$ cat src/rtl/nest_counter_rt_pkg.sv
// ============================================================================
// nest_counter_rt_pkg : shared state encoding for the nested loop counter
// Revision 1.0
// ============================================================================
`default_nettype none

package nest_counter_rt_pkg;

  typedef enum logic [0:0] {
    ST_IDLE = 1'b0,
    ST_RUN  = 1'b1
  } state_e;

endpackage

`default_nettype wire

$ cat src/rtl/nest_counter_rt_level.sv
// ============================================================================
// nest_counter_level : one runtime-bounded level of the nested loop counter
// Revision 1.0
// ============================================================================
`default_nettype none

module nest_counter_level #(
  parameter int CW = 16
) (
  input  logic          clk,
  input  logic          rst,
  input  logic          clr,
  input  logic          step_in,
  input  logic [CW-1:0] bound,
  output logic [CW-1:0] cnt,
  output logic          at_max,
  output logic          step_out
);

  logic [CW-1:0] cnt_q, cnt_d;

  assign at_max   = (cnt_q == bound - CW'(1));
  assign step_out = step_in && at_max;
  assign cnt      = cnt_q;

  always_comb begin
    cnt_d = cnt_q;
    if (clr) begin
      cnt_d = '0;
    end else if (step_in) begin
      cnt_d = at_max ? '0 : cnt_q + CW'(1);
    end
  end

  always_ff @(posedge clk or posedge rst) begin
    if (rst) begin
      cnt_q <= '0;
    end else begin
      cnt_q <= cnt_d;
    end
  end

endmodule

`default_nettype wire

$ cat src/rtl/nest_counter_rt.sv
// ============================================================================
// nest_counter_rt : N-level nested loop counter with runtime bounds, emitting
//                   one index tuple per valid/ready handshake. Revision 1.0
// ============================================================================
`default_nettype none

module nest_counter_rt
  import nest_counter_rt_pkg::*;
#(
  parameter int CW   = 16,
  parameter int NEST = 4
) (
  input  logic               clk,
  input  logic               rst,
  input  logic               start,
  input  logic               abort,
  input  logic [NEST*CW-1:0] bound,
  output logic               out_valid,
  input  logic               out_ready,
  output logic [NEST*CW-1:0] cnt,
  output logic [NEST-1:0]    last_vec,
  output logic               busy,
  output logic               done
);

  state_e             state_q, state_d;
  logic [NEST*CW-1:0] bound_q, bound_d;
  logic               out_valid_q, out_valid_d;
  logic               done_q, done_d;

  logic [NEST:0]      step;
  logic [NEST-1:0]    at_max;
  logic               clr;
  logic               any_zero;
  logic               final_xfer;

  // abort outranks a same-cycle handshake, so it also blocks the carry chain
  assign step[0]    = out_valid_q && out_ready && !abort;
  assign final_xfer = step[NEST];
  assign clr        = (state_q == ST_RUN) && abort;

  generate
    for (genvar k = 0; k < NEST; k++) begin : g_level
      nest_counter_level #(
        .CW (CW)
      ) u_level (
        .clk      (clk),
        .rst      (rst),
        .clr      (clr),
        .step_in  (step[k]),
        .bound    (bound_q[k*CW +: CW]),
        .cnt      (cnt[k*CW +: CW]),
        .at_max   (at_max[k]),
        .step_out (step[k+1])
      );
    end
  endgenerate

  always_comb begin
    any_zero = 1'b0;
    for (int k = 0; k < NEST; k++) begin
      if (bound[k*CW +: CW] == '0) begin
        any_zero = 1'b1;
      end
    end
  end

  always_comb begin
    last_vec[0] = out_valid_q && at_max[0];
    for (int k = 1; k < NEST; k++) begin
      last_vec[k] = last_vec[k-1] && at_max[k];
    end
  end

  always_comb begin
    state_d     = state_q;
    bound_d     = bound_q;
    out_valid_d = out_valid_q;
    done_d      = 1'b0;
    case (state_q)
      ST_IDLE: begin
        if (start && !abort) begin
          bound_d = bound;
          if (any_zero) begin
            done_d = 1'b1;
          end else begin
            state_d     = ST_RUN;
            out_valid_d = 1'b1;
          end
        end
      end
      ST_RUN: begin
        if (abort) begin
          state_d     = ST_IDLE;
          out_valid_d = 1'b0;
        end else if (final_xfer) begin
          state_d     = ST_IDLE;
          out_valid_d = 1'b0;
          done_d      = 1'b1;
        end
      end
      default: begin
        state_d     = ST_IDLE;
        out_valid_d = 1'b0;
      end
    endcase
  end

  always_ff @(posedge clk or posedge rst) begin
    if (rst) begin
      state_q     <= ST_IDLE;
      bound_q     <= '0;
      out_valid_q <= 1'b0;
      done_q      <= 1'b0;
    end else begin
      state_q     <= state_d;
      bound_q     <= bound_d;
      out_valid_q <= out_valid_d;
      done_q      <= done_d;
    end
  end

  assign out_valid = out_valid_q;
  assign busy      = (state_q == ST_RUN);
  assign done      = done_q;

endmodule

`default_nettype wire
$ cat config.mk
export PLATFORM = ihp-sg13g2
export DESIGN_NAME = nest_counter_rt
export DESIGN_NICKNAME = d
export VERILOG_FILES = /design/src/rtl/nest_counter_rt_pkg.sv /design/src/rtl/nest_counter_rt_level.sv /design/src/rtl/nest_counter_rt.sv
export SDC_FILE = /design/constraint.sdc
export NUM_CORES = 1
export LEC_CHECK = 0
export BUFFER_PORTS_ARGS = -buffer_cell sg13g2_buf_2
export CAP_MARGIN = 20
export CORE_UTILIZATION = 52
export DETAILED_ROUTE_END_ITERATION = 10
export HOLD_SLACK_MARGIN = 0.08
export PLACE_DENSITY = 0.88
export SLEW_MARGIN = 20
export SYNTH_ARGS = -nofsm -noshare
export SYNTH_HDL_FRONTEND = slang
export SYNTH_HIERARCHICAL = 1
export SYNTH_SLANG_ARGS = --single-unit
$ cat constraint.sdc
create_clock -name clk -period 3.2 [get_ports clk]
set_clock_uncertainty 0.05 [all_clocks]
set_input_delay 0.16 -clock clk [delete_from_list [all_inputs] [get_ports clk]]
set_output_delay 0.16 -clock clk [all_outputs]
set_load 0.005 [all_outputs]
==> results.yml, run 1 <==
run_status:
  status: "finished with violations"
  violations: "max-fanout violations"
sta:
  slew_viol_final: 0
  finalSetupViolCount: 0
  final.setup.tns_ns: 0
  tightest_slew_ns: 0.428
  period_needed_ns: 3.06
  timing.fmax_ghz: 0.327
  drv_fanout: 1
  hold-worst-slack_ns: 0.273
  slew_headroom_pct: 82.9
  timing.final.crit_share_pct: 95.6
  hold_viol_final: 0
critical_path:
  crit_type: "reg -> reg"
  crit_fanout: 8
  crit_arrival_ns: 3.25
  worst_setup_path_start_kind: "flop"
  cp-end-kind: "flop"
  required_ns: 3.39
logic_synthesis:
  syn_avg_cell_area_um2: 18.0
  synth_warnings: 7
  ys_seq_area_share_pct: 46.0
  ys_seq_elements: 131
  synth_cell_types: 32
  synth_top_flop_cell: "dfrbpq_1"
  synth.cell_area_um2: 13900
  syn_nets: 843
  synthCells: 774
grt:
  grt_first_pass_wirelength_um: 49200
  grt_use_total_pct: 10.9
  grt_max_degree: 17
  grt_antenna_before_repair: 0
  grt_pass1_vias: 6932
  overflow: 0
routing:
  dr.max_layer_used: "Metal5"
  antenna_left: 0
  wl_metal2_um: 17100
  metal4_length_um: 1380
  finalWirelength_um: 32200
  metal3_length_um: 13600
  drt_iter0_drc: 454
  num_vias: 6849
  first_pass_iters: 5
  post_drt_wl_per_cell_um: 29.7
  drc: 0
  vias_per_cell: 6.32
pwr:
  leakagePower_nw: 648
  p_per_area_nw_per_um2: 300
  p_total_w: 0.00542
  vdd_drop_max_v: 0.00310
finish:
  fin_cells: 1084
  n_antenna_cell: 0
  layout_commonest_cell: "buf_2"
  areaGrowthSynthToFinish_pct: 29.7
  final_cell_area_um2: 18100
  drive_gt1_share_pct: 21.4
  layout_common_cells: "buf_2 (141), dfrbpq_1 (129), nor2_1 (86), mux2_1 (77), dlygate4sd3_1 (69)"
  nNetsFinal: 1152
  fillers: 1110
floorplanning:
  die_h_um: 199
  initial_core_util_pct: 53.8
  die_x_um: 199
  nWellTaps: 0
  dieArea_um2: 39500
  ios: 140
  fp.coreArea_um2: 25900
  fp-row-count: 42
flow_run:
  max_cap_viol_count: 0
clocking:
  cts-root-buf: "buf_8"
  clk_pin_slew_ns: 0.03
  cts_tree: "built"
  clock-sinks: 131
  clk_latency_ns: 0.37
  numCtsBuffers: 49
  h-tree-depth: 5
  cts_max_path_buffers: 3
placed_design:
  dpl.hpwl_um: 22100
  io_buffers: 139
  dp_cells: 955
  gp_congestion: 0.569
  dpl-instance-area_um2: 15300
hold_path:
  hold_path_class: "in -> reg"
==> per-layer routing <==
metal,track usage (%),vias up
Metal3,16.2,199
Metal5,0,-
Metal4,0.606,4
Metal1,-,3455
Metal2,28.0,3191
==> final cells by class <==
class / count / area (um2) / area share (%)
multi-input combinational: 602 / 7150 / 39.5
sequential: 131 / 6420 / 35.5
timing repair buffer: 269 / 2830 / 15.7
clock buffer: 49 / 1500 / 8.31
inverter: 30 / 163 / 0.903
clock inverter: 3 / 16.3 / 0.0903
==> cells by family after synthesis <==
kind of cell	share of synthesized area [%]
xor+xnor	11.7
simple gates	24.4
flops	46.0
mux	10.4
buf+inv	3.03
compound gates	4.40
==> report_power, final <==
group / total (W) / switching, W / internal (W)
Combinational: 0.000692 / 0.000299 / 0.000393
Clock: 0.00210 / 0.000615 / 0.00148
Sequential: 0.00263 / 0.000175 / 0.00245
Total: 0.00542 / 0.00109 / 0.00433
==> flip-flops by register name (all words and copies together) (netlist names) <==
| name | flops |
|---|---|
| bound_q | 64 |
| busy | 1 |
| done | 1 |
| out_valid | 1 |
| g_level.u_level/cnt | 64 |
==> metrics by stage <==
stage	util [%]	setup slack, ns
floorplan	-	0.0933
global placement	59.2	0.214
detailed placement	59.2	0.0268
CTS	69.5	0.00569
global route	69.8	-0.0516
finish	69.8	0.140
==> timing repair <==
item / in CTS / in global routing
resized for setup: 0 / 11
cloned: 0 / 0
setup buffers: 3 / 5
hold endpoints to repair: 69 / 0
setup endpoints to repair: 3 / 11
hold buffers: 69 / 0
pin swaps: 1 / 9
==> synth_stat cells, types with 9 or more instances <==
cell | number | area [um2]
nor4_2 | 12 | 261
nor2b_1 | 21 | 191
mux2_1 | 77 | 1400
nand2_1 | 25 | 181
nand4_1 | 37 | 403
nor2_1 | 88 | 639
or2_1 | 20 | 181
nand2b_1 | 25 | 227
and2_1 | 19 | 172
nand3_1 | 32 | 290
inv_1 | 30 | 163
buf_8 | 11 | 259
xor2_1 | 52 | 755
a21o_1 | 9 | 114
nor3_1 | 16 | 145
a21oi_1 | 12 | 109
xnor2_1 | 60 | 871
o21ai_1 | 19 | 172
nor4_1 | 28 | 305
dfrbpq_1 | 131 | 6420
==> final timing paths <==
kind                                                          end  slack (ns)  depth (start not counted)                    start
max reg2reg                g_level[1].u_level/cnt[15]$_DFFE_PP0P_        0.14                         17   bound_q[3]$_DFFE_PP0P_
min                         g_level[0].u_level/cnt[4]$_DFFE_PP0P_        0.27                          6                out_ready
min reg2reg                               bound_q[31]$_DFFE_PP0P_        0.29                          1  bound_q[31]$_DFFE_PP0P_
min in group asynchronous   g_level[2].u_level/cnt[7]$_DFFE_PP0P_        0.42                          3                      rst
max in group asynchronous                  bound_q[9]$_DFFE_PP0P_        2.03                          5                      rst
max                        g_level[1].u_level/cnt[15]$_DFFE_PP0P_        0.14                         17   bound_q[3]$_DFFE_PP0P_
==> critical path: stages (launching register included) <==
cell	delay, ns
dfrbpq_1	0.21
nor4_2	0.21
nand3_1	0.31
nor4_2	0.22
buf_2	0.14
o21ai_1	0.07
and3_1	0.11
nor4_2	0.19
and2_1	0.14
buf_1	0.14
nor2_1	0.08
nor4_2	0.13
nand4_1	0.19
or2_1	0.16
nor2_1	0.17
nand4_1	0.18
xor2_1	0.14
nor2_1	0.08
No activity file was read; power rests on OpenSTA's default activity.
==> inputs of run 2 (changes only) <==
--- a/config.mk
+++ b/config.mk
@@ -7,12 +7,13 @@
 export LEC_CHECK = 0
 export BUFFER_PORTS_ARGS = -buffer_cell sg13g2_buf_2
 export CAP_MARGIN = 20
-export CORE_UTILIZATION = 52
+export CORE_UTILIZATION = 53
 export DETAILED_ROUTE_END_ITERATION = 10
+export GPL_ROUTABILITY_DRIVEN = 1
 export HOLD_SLACK_MARGIN = 0.08
-export PLACE_DENSITY = 0.88
+export PLACE_DENSITY = 0.87
+export SETUP_SLACK_MARGIN = 0.4
 export SLEW_MARGIN = 20
 export SYNTH_ARGS = -nofsm -noshare
 export SYNTH_HDL_FRONTEND = slang
-export SYNTH_HIERARCHICAL = 1
 export SYNTH_SLANG_ARGS = --single-unit
==> results.yml, run 2 <==
finish:
  areaGrowthSynthToFinish_pct: 21.1
  final_util_pct: 65.2
  fillers: 1473
  nNetsFinal: 1368
  drive_gt1_share_pct: 15.8
  layout_commonest_cell: "buf_2"
  final_cell_area_um2: 19900
  n_antenna_cell: 0
  layout_common_cells: "buf_2 (142), dfrbpq_1 (131), nand2_1 (79), mux2_1 (76)"
logic_synthesis:
  syn_avg_cell_area_um2: 15.3
  synth_warnings: 1
  netlist_top_cells_area: "dfrbpq_1 (39%), mux2_1 (8.4%), o21ai_1 (3.6%)"
  synthTopCellsByCount: "dfrbpq_1 (131), nand2_1 (79), buf_1 (76), mux2_1 (76), o21ai_1 (65)"
  synth_most_common_cell: "dfrbpq_1"
  synthCells: 1073
  ys_seq_area_share_pct: 39.1
  ys_seq_elements: 131
  synth_cell_types: 34
  synth.cell_area_um2: 16400
  syn_nets: 1142
  netlist.area_leader.share_pct: 39.1
  yosys.area.top_type: "dfrbpq_1"
  synth_top_flop_cell: "dfrbpq_1"
floorplanning:
  fp.coreArea_um2: 30500
  nWellTaps: 0
  die_h_um: 211
  die_x_um: 211
  initial_core_util_pct: 53.8
  dieArea_um2: 44500
  ios: 140
  fp-row-count: 46
pwr:
  p_per_area_nw_per_um2: 285
  vdd_drop_max_v: 0.00327
  leakagePower_nw: 812
grt:
  busiest_layer: "Metal2"
  grt_pass1_vias: 8498
  use_metal4_pct: 0.339
  overflow: 0
  grt_first_pass_wirelength_um: 57600
  grt_use_metal2_pct: 28.4
  grt_use_metal3_pct: 16.6
  grt_max_degree: 17
  grt_use_total_pct: 11.0
  grt_antenna_before_repair: 0
placed_design:
  gp_congestion: 0.524
  dpl-instance-area_um2: 17200
  dpl.hpwl_um: 27700
  io_buffers: 139
clocking:
  cts_tree: "built"
  clk_latency_ns: 0.37
  clock-sinks: 131
  cts-root-buf: "buf_8"
  h-tree-depth: 5
  numCtsBuffers: 49
  cts_max_path_buffers: 3
  clk_pin_slew_ns: 0.02
routing:
  drc: 0
  first_pass_iters: 4
  num_vias: 8682
  finalWirelength_um: 36900
  antenna_left: 0
  drt_iter0_drc: 498
  vias_per_cell: 6.68
  post_drt_wl_per_cell_um: 28.4
sta:
  hold_viol_final: 0
  slew_headroom_pct: 78.4
  timing.final.crit_share_pct: 78.1
  finalSetupViolCount: 0
  tightest_slew_ns: 0.542
  final.setup.tns_ns: 0
  timing.fmax_ghz: 0.400
  period_needed_ns: 2.50
  drv_fanout: 1
  rsz0062_at_grt: "false"
  slew_viol_final: 0
run_status:
  violations: "max-fanout violations"
  status: "finished with violations"
critical_path:
  rr_worst_depth: 9
  crit_fanout: 8
  cp-end-kind: "output pin"
  crit_type: "reg -> out"
  reg2reg_to: "g_level[3].u_level.cnt[0]$_DFFE_PP0P_"
  reg2reg_from: "bound_q[32]$_DFFE_PP0P_"
  required_ns: 2.99
  worst_setup_path_start_kind: "flop"
  rrSetupSlack_ns: 0.73
  crit_arrival_ns: 2.29
hold_path:
  hold_path_class: "in -> async"
flow_run:
  max_cap_viol_count: 0
run 2: cells by family after synthesis:
kind of cell	count (synthesis)	synth area share (%)
AOI/OAI and AO/OA	163	10.2
DFF	131	39.1
muxes	77	8.53
and+or+nand+nor	486	28.8
xor gates and xnor gates	64	5.66
buffers and inverters	152	7.64
run 2: worst max path at each step:
stage | start | to | slack, ns | cells after the start
2_1_floorplan | rst | bound_q[0]$_DFFE_PP0P_ | 0.54 | 1
3_3_place_gp | bound_q[17]$_DFFE_PP0P_ | g_level[3].u_level.cnt[14]$_DFFE_PP0P_ | 0.70 | 9
3_5_place_dp | bound_q[17]$_DFFE_PP0P_ | g_level[2].u_level.cnt[10]$_DFFE_PP0P_ | 0.59 | 9
4_1_cts | bound_q[17]$_DFFE_PP0P_ | g_level[3].u_level.cnt[0]$_DFFE_PP0P_ | 0.50 | 9
5_1_grt | bound_q[1]$_DFFE_PP0P_ | last_vec[3] | 0.46 | 9
6_report | bound_q[1]$_DFFE_PP0P_ | last_vec[3] | 0.70 | 9
run 2: power breakdown:
group          total (W)  internal, W  switching (W)
combinational   0.000866     0.000452       0.000414
clock            0.00210      0.00148       0.000620
sequential       0.00269      0.00249       0.000202
total            0.00566      0.00442        0.00124
run 2: per-layer routing:
metal / vias to the layer above / part of all wire [%] / wire [um]
Metal4: 3 / 5.0 / 1840
Metal2: 3979 / 52 / 19200
Metal3: 323 / 43 / 15900
Metal5: - / 0.041 / 15
Metal1: 4377 / - / -
run 2: critical path: stages (launching register included):
cell and delay [ns]:
dfrbpq_1 0.24, or4_1 0.31, nor4_1 0.18, xnor2_1 0.17, and4_1 0.19, nand4_1 0.19
nor3_2 0.20, and3_1 0.19, and3_1 0.16, buf_2 0.09
run 2: repair_timing:
item                                   4_1_cts  5_1_grt
setup endpoints to repair                    0        6
hold buffers                                69        0
endpoints found under the hold margin       70        0
setup buffers                                0        2
resized for setup                            0        2
run 2: metrics by stage:
stage	setup slack [ns]	instances	power (W)	hold slack, ns
after floorplan	0.543	1073	0.00330	0.206
after global placement	0.695	1177	0.00346	0.268
after detailed placement	0.590	1177	0.00350	0.270
after CTS	0.501	1298	0.00566	0.149
after global routing	0.456	1300	0.00586	0.160
final	0.699	1300	0.00566	0.150
run 2: final cells by class:
cell class | instances | area [um2] | area share [%]
Clock inverter | 3 | 16.3 | 0.0822
Inverter | 47 | 256 | 1.29
Clock buffer | 49 | 1500 | 7.57
Sequential cell | 131 | 6420 | 32.3
Timing Repair Buffer | 280 | 2920 | 14.7
Multi-Input combinational cell | 790 | 8750 | 44.1
==> inputs of run 3 (changes only) <==
==> constraint.sdc (replaced) <==
create_clock -name clk -period 2.24 [get_ports clk]
set_clock_uncertainty 0.05 [all_clocks]
set_input_delay 0.112 -clock clk [delete_from_list [all_inputs] [get_ports clk]]
set_output_delay 0.112 -clock clk [all_outputs]
set_load 0.005 [all_outputs]
==> results.yml, run 3 (synthesis results as in run 2) <==
run_status:
  status: "finished with violations"
  violations: "max-fanout violations, negative setup slack"
finish:
  final_cell_area_um2: 21800
  multi_input_area_um2: 9090
  nNetsFinal: 1503
  layout_common_cells: "buf_2 (181), buf_1 (131), dfrbpq_1 (118), mux2_1 (76), nand2_1 (74)"
  fin_cells: 1435
  drive_gt1_share_pct: 24.6
  layout_commonest_cell: "buf_2"
  seq_area_um2: 6440
  fillers: 1218
  areaGrowthSynthToFinish_pct: 33.1
  n_antenna_cell: 0
routing:
  post_drt_wl_per_cell_um: 30.6
  drc: 0
  wl_metal2_um: 22200
  drt_iter0_drc: 850
  metal4_length_um: 3920
  metal3_length_um: 17800
  antenna_left: 0
  first_pass_iters: 4
  finalWirelength_um: 44000
  vias_per_cell: 6.88
  num_vias: 9875
sta:
  tightest_slew_ns: 0.628
  timing.fmax_ghz: 0.417
  hold_viol_final: 0
  timing.final.crit_share_pct: 107
  setup_ws_ns: -0.160
  rsz0062_at_grt: "true"
  hold-worst-slack_ns: 0.235
  slew_viol_final: 0
  slew_headroom_pct: 75.0
  final.setup.tns_ns: -2.77
  period_needed_ns: 2.40
  finalSetupViolCount: 61
  drv_fanout: 1
placed_design:
  io_buffers: 139
  dp_cells: 1207
  dpl.hpwl_um: 28200
  gp_congestion: 0.526
  dpl-instance-area_um2: 17500
critical_path:
  crit_type: "reg -> reg"
  cp-end-kind: "flop"
  path_cells: "nor4_2 -> buf_2 -> nand3b_1 -> and2_1 -> o21ai_1 -> nand4_1 -> buf_2 -> buf_1 -> buf_1 -> buf_1 -> buf_2 -> buf_8 -> buf_8 -> buf_8 -> nor4_2 -> nand4_1 -> o21ai_1"
  required_ns: 2.43
  crit_fanout: 6
  worst_setup_path_start_kind: "flop"
  critPathMaxStageDelay_ns: 0.21
  crit_arrival_ns: 2.59
  cp_slowest_cell: "dfrbpq_2"
floorplanning:
  die_h_um: 211
  fp.coreArea_um2: 30500
  fp-row-count: 46
  dieArea_um2: 44500
  ios: 140
  nWellTaps: 0
  initial_core_util_pct: 53.8
  die_x_um: 211
pwr:
  p_total_w: 0.00836
  p_per_area_nw_per_um2: 383
  vdd_drop_max_v: 0.0109
  leakagePower_nw: 752
clocking:
  cts_max_path_buffers: 3
  cts-root-buf: "buf_8"
  clock-sinks: 131
  clk_latency_ns: 0.38
  h-tree-depth: 5
  clk_pin_slew_ns: 0.02
  numCtsBuffers: 49
  cts_tree: "built"
grt:
  grt_antenna_before_repair: 0
  grt_max_degree: 17
  grt_use_total_pct: 12.1
  grt_pass1_vias: 9251
  overflow: 0
  grt_first_pass_wirelength_um: 63100
flow_run:
  max_cap_viol_count: 0
hold_path:
  hold_path_class: "in -> reg"
-- run 3: cell types whose count changed in the layout (fill, tap and decap cells not counted), sizes merged --
cell,change
buf,+134
dlygate4sd3,+1
-- run 3: through the flow --
stage                     util [%]  setup WS, ns
after floorplan                  -         0.311
after global placement        57.4         0.101
after detailed placement      57.4       -0.0384
after CTS                     69.7        0.0572
after global routing          71.7        -0.301
final                         71.7        -0.160
-- run 3: layer usage --
layer	GRT usage, %	part of all wire [%]
Metal5	0	0.18
Metal4	1.17	8.9
Metal3	17.6	40
Metal2	31.3	50
-- run 3: critical path, delay by kind of cell, from the launching register on --
kind / cells / cell delay (ns)
buffers and inverters: 9 / 0.78
AOI/OAI and AO/OA: 2 / 0.23
DFF: 1 / 0.21
and+or+nand+nor: 6 / 1.01
-- run 3: cell type report --
type,count,area share [%]
clock buffers,49,6.89
clock inverters,3,0.0748
inverters,47,1.18
multi-input cells,790,41.6
flip-flops and latches,131,29.5
repair buffers,415,20.7
-- run 3: repair_timing --
item	CTS	global route
hold buffers	70	0
pin swaps	56	67
endpoints found under the hold margin	72	0
setup endpoints to repair	68	71
setup buffers	83	23
resized for setup	84	67
-- run 3: report_power, final --
group	switching (W)	total (W)	internal, W
Clock	0.000904	0.00302	0.00212
Combinational	0.000727	0.00149	0.000762
Sequential	0.000277	0.00384	0.00357
-- run 3: worst paths after layout --
check / start / end / slack (ns) / cells after the start
worst max-delay path: bound_q[1]$_DFFE_PP0P_ / g_level[3].u_level.cnt[12]$_DFFE_PP0P_ / -0.16 / 17
worst min-delay path: bound[27] / bound_q[27]$_DFFE_PP0P_ / 0.24 / 4
worst max register to register: bound_q[1]$_DFFE_PP0P_ / g_level[3].u_level.cnt[12]$_DFFE_PP0P_ / -0.16 / 17
worst min register to register: bound_q[31]$_DFFE_PP0P_ / bound_q[31]$_DFFE_PP0P_ / 0.28 / 1
max in group asynchronous: rst / bound_q[0]$_DFFE_PP0P_ / 0.99 / 6
min in group asynchronous: rst / g_level[1].u_level.cnt[8]$_DFFE_PP0P_ / 0.38 / 3
